$ cat config.mk
export PLATFORM = ihp-sg13g2
export DESIGN_NAME = fetch_sequencer
export DESIGN_NICKNAME = d
export VERILOG_FILES = /design/src/rtl/funrv_pkg.sv /design/src/rtl/fetch_sequencer.sv
export SDC_FILE = /design/constraint.sdc
export NUM_CORES = 1
export LEC_CHECK = 0
export ABC_AREA = 1
export BUFFER_PORTS_ARGS = -buffer_cell sg13g2_buf_4
export CAP_MARGIN = 5
export CORE_UTILIZATION = 59
export CTS_CLUSTER_DIAMETER = 150
export DETAILED_ROUTE_END_ITERATION = 6
export MAX_ROUTING_LAYER = Metal4
export PLACE_DENSITY = 0.87
export SYNTH_ARGS = -nofsm -noshare
export SYNTH_HDL_FRONTEND = slang
export SYNTH_SLANG_ARGS = --single-unit
$ cat constraint.sdc
create_clock -name i_clk -period 4.3 [get_ports i_clk]
set_clock_uncertainty 0.1 [all_clocks]
set_input_delay 0.215 -clock i_clk [delete_from_list [all_inputs] [get_ports i_clk]]
set_output_delay 0.215 -clock i_clk [all_outputs]
set_load 0.1 [all_outputs]
$ cat src/rtl/funrv_pkg.sv
// funrv_pkg: shared fetch state encoding and RV32I constants
package funrv_pkg;
  localparam int XLEN = 32;
  localparam logic [XLEN-1:0] NOP = 32'h0000_0013;
  localparam logic [XLEN-1:0] PC_INC = 32'd4;
  typedef enum logic [2:0] {S_IDLE, S_REQ, S_WAIT, S_HOLD, S_DRAIN} fetch_state_e;
endpackage

$ cat src/rtl/fetch_sequencer.sv
// fetch_sequencer: single-outstanding instruction fetch FSM with held instruction register
// Optional illegal-instruction trap enabled by defining FETCH_TRAP_EN.
module fetch_sequencer
  import funrv_pkg::*;
#(
  parameter logic [XLEN-1:0] RESET_PC = 32'h0000_0000,
  parameter logic [XLEN-1:0] TRAP_VEC = 32'h0000_0010
) (
  input  logic            i_clk,
  input  logic            i_rst,
  output logic            o_imem_req,
  output logic [XLEN-1:0] o_imem_addr,
  input  logic            i_imem_gnt,
  input  logic            i_imem_rvalid,
  input  logic [XLEN-1:0] i_imem_rdata,
  output logic [XLEN-1:0] o_inst,
  output logic [XLEN-1:0] o_inst_pc,
  output logic            o_inst_valid,
  input  logic            i_inst_ready,
  input  logic            i_redirect,
  input  logic [XLEN-1:0] i_redirect_pc,
  input  logic            i_inst_illegal,
  output logic            o_trap
);
  fetch_state_e state_q, state_d;
  logic [XLEN-1:0] pc_q, pc_d, addr_q, addr_d, inst_q, inst_d, inst_pc_q, inst_pc_d;
  logic req_q, req_d, valid_q, valid_d, trap_q, trap_d;
  logic [XLEN-1:0] redir_pc;
  assign redir_pc = i_redirect_pc & ~32'h3;
`ifndef FETCH_TRAP_EN
  logic unused_illegal;
  assign unused_illegal = i_inst_illegal;
`endif
  always_comb begin
    state_d = state_q;
    pc_d = pc_q;
    req_d = req_q;
    addr_d = addr_q;
    inst_d = inst_q;
    inst_pc_d = inst_pc_q;
    valid_d = valid_q;
    trap_d = 1'b0;
    case (state_q)
      S_IDLE: begin
        pc_d = i_redirect ? redir_pc : pc_q;
        state_d = S_REQ;
      end
      S_REQ: begin
        if (i_redirect) begin
          pc_d = redir_pc;
          req_d = 1'b0;
          addr_d = redir_pc;
          state_d = i_imem_gnt ? S_DRAIN : S_IDLE;
        end else if (i_imem_gnt) begin
          req_d = 1'b0;
          state_d = S_WAIT;
        end
      end
      S_WAIT: begin
        if (i_redirect) begin
          pc_d = redir_pc;
          state_d = i_imem_rvalid ? S_REQ : S_DRAIN;
        end else if (i_imem_rvalid) begin
          inst_d = i_imem_rdata;
          inst_pc_d = pc_q;
          valid_d = 1'b1;
          state_d = S_HOLD;
        end
      end
      S_HOLD: begin
        if (i_redirect) begin
          pc_d = redir_pc;
          valid_d = 1'b0;
          state_d = S_REQ;
`ifdef FETCH_TRAP_EN
        end else if (i_inst_illegal) begin
          trap_d = 1'b1;
          pc_d = TRAP_VEC;
          valid_d = 1'b0;
          state_d = S_REQ;
`endif
        end else if (i_inst_ready) begin
          pc_d = pc_q + PC_INC;
          valid_d = 1'b0;
          state_d = S_REQ;
        end
      end
      S_DRAIN: begin
        pc_d = i_redirect ? redir_pc : pc_q;
        state_d = i_imem_rvalid ? S_REQ : S_DRAIN;
      end
      default: state_d = S_IDLE;
    endcase
    // every entry into S_REQ issues the request for the freshly chosen PC
    if (state_d == S_REQ && state_q != S_REQ) begin
      req_d = 1'b1;
      addr_d = pc_d;
    end
  end
  always_ff @(posedge i_clk) begin
    if (i_rst) begin
      state_q <= S_IDLE;
      pc_q <= RESET_PC;
      req_q <= 1'b0;
      addr_q <= RESET_PC;
      inst_q <= NOP;
      inst_pc_q <= RESET_PC;
      valid_q <= 1'b0;
      trap_q <= 1'b0;
    end else begin
      state_q <= state_d;
      pc_q <= pc_d;
      req_q <= req_d;
      addr_q <= addr_d;
      inst_q <= inst_d;
      inst_pc_q <= inst_pc_d;
      valid_q <= valid_d;
      trap_q <= trap_d;
    end
  end
  assign o_imem_req = req_q;
  assign o_imem_addr = addr_q;
  assign o_inst = inst_q;
  assign o_inst_pc = inst_pc_q;
  assign o_inst_valid = valid_q;
  assign o_trap = trap_q;
endmodule

==> summary.md, run 1 <==
| Metric | Value |
|---|---|
| Register area share after synthesis | 51.1% |
| TritonRoute pass-1 iters | 5 |
| Sw Share | about a quarter |
| Total die area | between 30000 and 40000 um2 |
| Cells after DPL | 1173 |
| Critical Path Most Common Cell | buf_1 |
| Xor/xnor share of the synthesized area | 0.228% |
| Design area | 18400 um2 |
| Via count | 7880 |
| Worst setup path class | reg -> reg |
| Simple-gate share of the synthesized area | 15.7% |
| Avg Cell Area, Syn | 14.9 um2 |
| Hold Buf Count CTS | 45 |
| Combinational share of power | 14.6% |
| Min-delay src | i_redirect_pc[11] |
| Metal2 wire length | ~18 mm |
| DRC | 0 |
| Grt total ovfl | 0 |
| Mux share of post-synthesis cell area | 0.285% |
| Core region area | 21000 um2 |
| Worst hold stages | 3 |
| Fin. Hold Viols | 0 |
| FMAX | 0.393 GHz |
| Initial core utilization | between 60 and 70% |
| R2r setup slk | 1.76 ns |
| Post-detailed-route count of antenna-violating nets | 0 |
| Setup_tns | 0 ns |
| Synth top area cells | dfrbpq_1 (51%), a21oi_1 (9.0%), o21ai_1 (8.8%) |
| Pins over their fanout limit | 1 |
| Final Non-Filler Cells | 1273 |
| Area fraction in compound gates after synthesis | between 20 and 25% |
| Reg-to-reg endpoint | o_inst_pc[9] |
| Port-buffer cells | between 150 and 200 |
| Leak | 345 nW |
| Failing checks | fanout limit |
| Wire per inst | just under 30 um |
| Max-Cap Viols | 0 |
| Die height | around 180 um |
| Total global-route track usage | 20.6% |
| Worst Setup End Kind | flop |
| Synth unique cells | 35 |
| Finish-stage setup viols | 0 |
| # clock sinks | approximately 130 |
| Synth Cell Area | 12700 um2 |
| Top FF cell, synth | dfrbpq_1 |
| Data arrival time of the worst path | about 2.7 ns |
| Worst slew pin tran | 0.421 ns |
| First-pass GRT wire length | 55.6 mm |
| Fin crit share | between 50% and 60% |
| Wire length on Metal4 | around 3.5 mm |
| Largest family of logic cells by synthesized area | compound AO/OA/AOI/OAI gates |
| Placer congestion estimate | 0.664 |
| Crit-path slowest cell | nor2_1 |
| Minimum clock period | approximately 2.5 ns |
| Ratio of cells with drive above 1 in the final layout | 18.9% |
| RSZ-0062 raised after global routing | false |
| Area Growth Syn to Fin | 44.2% |
| Worst vdd ir | 0.00190 V |
| Post-Route WL | 37.0 mm |
| CTS buffer count | between 40 and 50 |
| Commonest non-fill, non-tap cells in the layout | buf_4 (165), dfrbpq_1 (133), tiehi (133) |
| CTS tree | built |
| Num ports | 170 |
| Post-cts gate resize count | 0 |
| Seq cells post-synth | 133 |
| Crit-path cells | nand2_1, nor2_1, inv_4, nor2_1, inv_1, o21ai_1, nor2_1, buf_1, buf_1, buf_1, buf_1, buf_1, o21ai_1, a21oi_1 |
| Layout net count | 1341 |
| Pint | 0.00306 W |
| Startpoint Class | flop |
| Worst Reg-to-Reg Cells | 14 |
| Rows | 38 |
| Final slew viol count | 0 |
| Clock root buffer | buf_8 |
| Most area-hungry cell type in the Yosys netlist | dfrbpq_1 |
| CP max stage delay | 0.26 ns |
| Worst hold path class | in -> reg |
| Largest net degree at the start of global routing | 17 |
| Metal3 wire len | 15.0 mm |
| CP Max Fanout | 8 |
| Avg Vias per Cell | approximately 6.2 |
| Outcome | finished with violations |
| Die X-Extent | 182 um |
| Worst-Skew Late Latency | 0.37 ns |
| FF-to-FF Start | state_q[0] |
| End of the worst hold path | o_imem_addr[11] |
| Slew margin rel. | just over 80% |
| Dpl cell area | 16100 um2 |
| Clk pwr share | roughly 40% |
| Commonest non-fill, non-tap cell in the layout | buf_4 |
| Top-area cell type share of the netlist area | 51.1% |
| Post-Synthesis Cells | 857 |
| Initial DRC count | 816 |
| Initial antenna violation count | 0 |
| ANT cells | 0 |
| Detailed placement HPWL | 23.8 mm |
| TAP cells | 0 |
| Reg power frac | 45.3% |
| Yosys warning total | 1 |
| Post-CTS Repair Setup Buffers | 0 |
| Req. time, crit path | 4.44 ns |
| Vias in the first global route | 7683 |
| NetSw | 0.000939 W |
| CTS H-tree lvls | 5 |
| Longest Clk Path Bufs | 3 |
| Cell area power density | 217 nW/um2 |
| Clock Pin Slew Worst Setup and Hold Paths | 0.03 ns |
## sequential cells by signal (all words and copies together) (netlist names)
signal and flops:
o_inst 32, state_q 3, o_inst_pc 32, o_imem_addr 32
o_imem_req 1, pc_q 32, o_inst_valid 1
## cells by family after synthesis
family,count (synthesis)
xor gates and xnor gates,2
DFF,133
other,2
AOI/OAI and AO/OA,306
and+or+nand+nor,240
muxes,2
buffers and inverters,172
## worst max-delay path: cells and delay by family, from the launching register on
family | cells | cell delay, ns
AOI/OAI and AO/OA | 3 | 0.38
DFF | 1 | 0.22
and+or+nand+nor | 4 | 0.77
buffers and inverters | 7 | 0.94
## cell usage after synthesis (4+ instances only)
| cell | n |
|---|---|
| buf_2 | 6 |
| nand2_1 | 87 |
| a221oi_1 | 11 |
| nand3_1 | 23 |
| a21o_1 | 11 |
| and2_1 | 9 |
| nand4_1 | 4 |
| a22oi_1 | 32 |
| buf_8 | 7 |
| inv_2 | 5 |
| a21oi_1 | 126 |
| nand2_2 | 9 |
| dfrbpq_1 | 133 |
| inv_1 | 106 |
| o21ai_1 | 124 |
| nor2_1 | 54 |
| nor3_1 | 20 |
| nor2b_1 | 7 |
| nand2b_1 | 14 |
| buf_1 | 44 |
## through the flow
stage	hold WS, ns	setup WS [ns]	power, W	utilization [%]
2_1_floorplan	0.168	2.69	0.00218	-
3_3_place_gp	0.177	1.91	0.00234	76.6
3_5_place_dp	0.183	1.86	0.00236	76.6
4_1_cts	0.00108	1.79	0.00395	87.4
5_1_grt	0.00550	1.55	0.00410	87.4
6_report	0.0181	1.76	0.00400	87.4
## routing by layer
layer / part of all wire, % / vias to the layer above / track usage, %
Metal1: - / 3687 / -
Metal2: 50 / 3695 / 39.0
Metal3: 41 / 498 / 20.8
Metal4: 9.5 / 0 / 1.81
Metal5: 0 / - / -
## power by group through the flow
stage	logic, W	clock network, W	registers (W)
finish	0.000584	0.00160	0.00181
global route	0.000616	0.00167	0.00181
CTS	0.000569	0.00157	0.00181
detailed placement	0.000536	0	0.00182
global placement	0.000527	0	0.00182
floorplan	0.000179	0	0.00201
## cell type report
class / count / area [um2]
Sequential cell: 133 / 6520
Multi-Input combinational cell: 550 / 5010
Timing Repair Buffer: 288 / 3710
Fill cell: 664 / 2640
Clock buffer: 49 / 1500
Tie cell: 134 / 973
Inverter: 114 / 653
Clock inverter: 5 / 27.2
## worst max-delay path by stage
| stage | cells after the start | slack (ns) | end | start |
|---|---|---|---|---|
| after detailed placement | 12 | 1.86 | o_imem_addr[3] | state_q[0] |
| after floorplan | 13 | 2.69 | o_imem_addr[29] | pc_q[7] |
| after global routing | 12 | 1.55 | o_imem_addr[4] | state_q[0] |
| final | 14 | 1.76 | o_inst_pc[9] | state_q[0] |
| after global placement | 12 | 1.91 | o_imem_addr[4] | state_q[0] |
| after CTS | 14 | 1.79 | o_inst_pc[9] | state_q[0] |
(Power assumes the default switching activity.)
==> inputs of run 2 (changes only) <==
- CORE_UTILIZATION: 59 -> 50
- PLACE_DENSITY: 0.87 -> 0.78
- clock period: 4.3 -> 2.1 ns (I/O delays scaled with it)
==> summary.md, run 2 (same netlist as run 1, synthesis figures left out) <==
| Metric | Value |
|---|---|
| Outcome | finished with violations |
| Failing checks | fanout limit |
| Data arrival time of the worst path | roughly 2.1 ns |
| Wire length on Metal4 | 1.58 mm |
| Metal3 wire len | 14.7 mm |
| DRC | 0 |
| Post-detailed-route count of antenna-violating nets | 0 |
| CTS buffer count | 49 |
| Clock Pin Slew Worst Setup and Hold Paths | about 0.020 ns |
| Initial DRC count | roughly 580 |
| Via count | 7372 |
| Avg Vias per Cell | 5.63 |
| Worst Setup End Kind | flop |
| Minimum clock period | 1.96 ns |
| Initial core utilization | 51.6% |
| Worst vdd ir | 0.0260 V |
| Num ports | 170 |
| Largest net degree at the start of global routing | 17 |
| TritonRoute pass-1 iters | 5 |
| Pwr Total | 0.00813 W |
| Pins over their fanout limit | 1 |
| Worst slew pin tran | about 0.37 ns |
| Leak | 527 nW |
| Final Non-Filler Cells | 1309 |
| Commonest non-fill, non-tap cell in the layout | buf_4 |
| Metal2 wire length | 17.7 mm |
| Wire per inst | 26.0 um |
| Die height | around 200 um |
| Layout net count | 1377 |
| Slew margin rel. | 85.0% |
| Total global-route track usage | 16.6% |
| ANT cells | 0 |
| Worst hold path class | in -> reg |
| Port-buffer cells | 165 |
| Final slew viol count | 0 |
| CP Max Fanout | 8 |
| CTS H-tree lvls | 5 |
| Ratio of cells with drive above 1 in the final layout | around a fifth |
| Req. time, crit path | 2.24 ns |
| Fin crit share | 93.1% |
| Vias in the first global route | 7401 |
| Max-Cap Viols | 0 |
| # clock sinks | 133 |
| Cell area power density | 430 nW/um2 |
| Rows | 41 |
| Total die area | 37900 um2 |
| CTS tree | built |
| Grt total ovfl | 0 |
| Pre-CTS setup slack | 0.0976 ns |
| Cells after DPL | 1179 |
| Core region area | 24700 um2 |
| Worst-Skew Late Latency | 0.37 ns |
| Fin. Hold Viols | 0 |
| Finish-stage setup viols | 0 |
| Startpoint Class | flop |
| Placer congestion estimate | 0.710 |
| Highest Signal Layer | Metal4 |
| Longest Clk Path Bufs | 3 |
| Area Growth Syn to Fin | 48.5% |
| First-pass GRT wire length | 52.6 mm |
| TAP cells | 0 |
| Commonest non-fill, non-tap cells in the layout | buf_4 (166), dfrbpq_1 (133), tiehi (133) |
| Clock root buffer | buf_8 |
| Post-Route WL | 34.0 mm |
| Detailed placement HPWL | 24.5 mm |
| Worst setup path class | reg -> reg |
| Initial antenna violation count | 0 |
| FMAX | 0.511 GHz |
| Die X-Extent | 195 um |
| Post-route worst setup slack | 0.144 ns |
| Setup_tns | 0 ns |
## run 2: cell types whose count changed in the layout (fill, tap and decap cells not counted), moves of 2 or more
cell / previous run / this run
nor2_2: 3 / 5
buf_2: 0 / 5
dlygate4sd3_1: 46 / 69
buf_1: 77 / 81
buf_8: 33 / 36
nor2_1: 54 / 52
## run 2: repair_timing
| action | in CTS | in global routing |
|---|---|---|
| resized for setup | 0 | 3 |
| hold endpoints to repair | 87 | 0 |
| hold buffers | 69 | 0 |
| setup buffers | 0 | 7 |
| endpoints found under the setup margin | 0 | 47 |
## run 2: per-layer routing
layer	vias up	GRT usage, %
Metal1	3759	-
Metal5	-	-
Metal3	269	18.1
Metal4	0	0.394
Metal2	3344	30.7
## run 2: path summary, 6_finish.rpt
| kind | depth (start not counted) | start | slack, ns | to |
|---|---|---|---|---|
| setup reg to reg | 8 | state_q[0] | 0.14 | o_imem_addr[6] |
| hold / removal | 6 | i_redirect_pc[25] | 0.04 | o_imem_addr[25] |
| hold reg to reg | 2 | pc_q[0] | 0.19 | o_inst_pc[0] |
| setup / recovery | 8 | state_q[0] | 0.14 | o_imem_addr[6] |
## run 2: layout make-up
| class | count | area [um2] |
|---|---|---|
| flip-flops and latches | 133 | 6520 |
| fillers | 1032 | 5760 |
| multi-input cells | 550 | 5020 |
| repair buffers | 324 | 4240 |
| clock buffers | 49 | 1500 |
| tie cells | 134 | 973 |
| inverters | 114 | 653 |
| clock inverters | 5 | 27.2 |
## run 2: metrics by stage
| step | cell area (um2) | hold WS (ns) | utilization [%] |
|---|---|---|---|
| CTS | 18800 | 0.0227 | 76.3 |
| global placement | 16200 | 0.168 | 65.5 |
| global route | 18900 | 0.0461 | 76.7 |
| detailed placement | 16200 | 0.172 | 65.5 |
| floorplan | 13700 | 0.104 | - |
| finish | 18900 | 0.0382 | 76.7 |
## run 2: critical path, cell delays in order, from the launching register on
cell and delay (ns):
dfrbpq_1 0.22, nor2_1 0.09, nor2_1 0.29, buf_1 0.27, buf_1 0.24, a221oi_1 0.13, nand2_1 0.05, dlygate4sd3_1 0.38
a21oi_1 0.06
## run 2: where the power goes
group	total [W]	internal (W)	switching (W)
Sequential	0.00370	0.00363	0.0000740
Combinational	0.00121	0.000404	0.000809
Clock	0.00322	0.00226	0.000957
==> inputs of run 3 (changes only) <==
- MAX_ROUTING_LAYER: Metal4 -> unset
- SETUP_SLACK_MARGIN: unset -> 0.15
==> summary.md, run 3 (same netlist as run 1, synthesis figures left out) <==
| Metric | Value |
|---|---|
| TritonRoute pass-1 iters | 5 |
| Worst Reg-to-Reg Cells | 12 |
| Die height | 195 um |
| Setup_tns | 0 ns |
| Initial core utilization | 51.6% |
| Post-detailed-route count of antenna-violating nets | 0 |
| Largest net degree at the start of global routing | 17 |
| CP Max Fanout | 6 |
| Failing checks | fanout limit |
| Cell area power density | about 430 nW/um2 |
| Grt total ovfl | 0 |
| Rows | roughly 40 |
| Pre-CTS setup slack | just under 0.1 ns |
| Post-Route WL | roughly 34 mm |
| Commonest non-fill, non-tap cell in the layout | buf_4 |
| Worst hold path class | in -> reg |
| FMAX | 0.529 GHz |
| Min-delay src | i_redirect_pc[25] |
| Req. time, crit path | ~2.2 ns |
| Total die area | 37900 um2 |
| Initial antenna violation count | 0 |
| R2r setup slk | 0.21 ns |
| Via count | 7396 |
| Fin. Hold Viols | 0 |
| Commonest non-fill, non-tap cells in the layout | buf_4 (165), tiehi (133), dfrbpq_1 (128) |
| Layout net count | around 1400 |
| Initial DRC count | between 500 and 600 |
| Fin crit share | 90.0% |
| Metal3 wire len | 14.6 mm |
| Clock root buffer | buf_8 |
| ANT cells | 0 |
| RSZ-0062 raised after global routing | true |
| Die X-Extent | a little under 200 um |
| TAP cells | 0 |
| Startpoint Class | flop |
| Max-Cap Viols | 0 |
| Longest Clk Path Bufs | 3 |
| Area Growth Syn to Fin | 48.9% |
| DRC | 0 |
| Minimum clock period | around 1.9 ns |
| Reg-to-reg endpoint | o_imem_addr[20] |
| Finish-stage setup viols | 0 |
| Core region area | 24700 um2 |
| End of the worst hold path | o_imem_addr[25] |
| Port-buffer cells | 165 |
| Data arrival time of the worst path | 2.02 ns |
| Vias in the first global route | 7395 |
| Total global-route track usage | 11.9% |
| Clock Pin Slew Worst Setup and Hold Paths | approximately 0.02 ns |
| Outcome | finished with violations |
| Metal2 wire length | 18.1 mm |
| Wire length on Metal4 | 1.44 mm |
| Final slew viol count | 0 |
| Placer congestion estimate | 0.556 |
| Post-route worst setup slack | 0.209 ns |
| CTS tree | built |
| First-pass GRT wire length | 52.3 mm |
| Wire per inst | approximately 26 um |
| Worst Setup End Kind | flop |
| FF-to-FF Start | pc_q[6] |
| Num ports | 170 |
| Leak | around 520 nW |
| CTS H-tree lvls | 5 |
| Highest Signal Layer | Metal5 |
| CTS buffer count | a little under 50 |
| Slew margin rel. | 85.5% |
| Worst setup path class | reg -> reg |
| Worst vdd ir | 0.0262 V |
| Avg Vias per Cell | 5.62 |
| Worst slew pin tran | roughly 0.36 ns |
| # clock sinks | 133 |
| Worst-Skew Late Latency | 0.37 ns |
| Detailed placement HPWL | 24.5 mm |
| Worst hold stages | 6 |
| Pins over their fanout limit | 1 |
| Ratio of cells with drive above 1 in the final layout | roughly 20% |
-- run 3: how the worst max path moves through the flow --
stage | from | to | slack (ns) | cells after the start
finish | pc_q[6] | o_imem_addr[20] | 0.21 | 12
global route | pc_q[6] | o_imem_addr[20] | 0.09 | 12
CTS | pc_q[2] | o_imem_addr[27] | 0.18 | 16
detailed placement | state_q[2] | o_inst[3] | 0.1 | 11
global placement | state_q[0] | o_inst[6] | 0.14 | 12
floorplan | pc_q[7] | o_imem_addr[29] | 0.49 | 13
-- run 3: layout make-up --
type / instances / area, um2
Inverter: 114 / 653
Tie cell: 134 / 973
Clock inverter: 5 / 27.2
Fill cell: 1030 / 5710
Sequential cell: 133 / 6520
Clock buffer: 49 / 1500
Multi-Input combinational cell: 550 / 5040
Timing Repair Buffer: 330 / 4260
-- run 3: critical path, stage by stage, from the launching register on --
cell and delay (ns):
dfrbpq_1 0.21, nand2_2 0.07, nor2_2 0.06, nand2_2 0.09
nor3_2 0.21, nand2_1 0.17, nor2_2 0.12, nand3_1 0.17
o21ai_1 0.19, nand3_1 0.13, nand3_1 0.08, nand2b_1 0.08
a21oi_1 0.08
-- run 3: metal layers --
metal | GRT usage [%] | up-vias
Metal3 | 18.2 | 239
Metal5 | 0 | -
Metal2 | 30.6 | 3382
Metal1 | - | 3769
Metal4 | 0.336 | 6
-- run 3: timing repair --
item	in CTS	in global routing
setup buffers	2	11
endpoints found under the setup margin	22	52
hold buffers	69	0
pin swaps	2	11
hold endpoints to repair	87	0
resized for setup	2	11
-- run 3: through the flow --
step | instance area, um2 | utilization, % | hold WS [ns] | std cells | power [W]
after CTS | 18900 | 76.4 | 0.0227 | 1304 | 0.00812
final | 19000 | 76.9 | 0.0392 | 1315 | 0.00814
after global routing | 19000 | 76.9 | 0.0454 | 1315 | 0.00836
after floorplan | 13700 | - | 0.104 | 989 | 0.00447
after detailed placement | 16200 | 65.5 | 0.172 | 1179 | 0.00483
after global placement | 16200 | 65.5 | 0.168 | 1179 | 0.00482
-- run 3: report_power, final --
part	total, W	switching (W)	internal, W
Combinational	0.00122	0.000812	0.000404
Sequential	0.00371	0.0000750	0.00363
Clock	0.00322	0.000955	0.00226
Total	0.00814	0.00184	0.00630
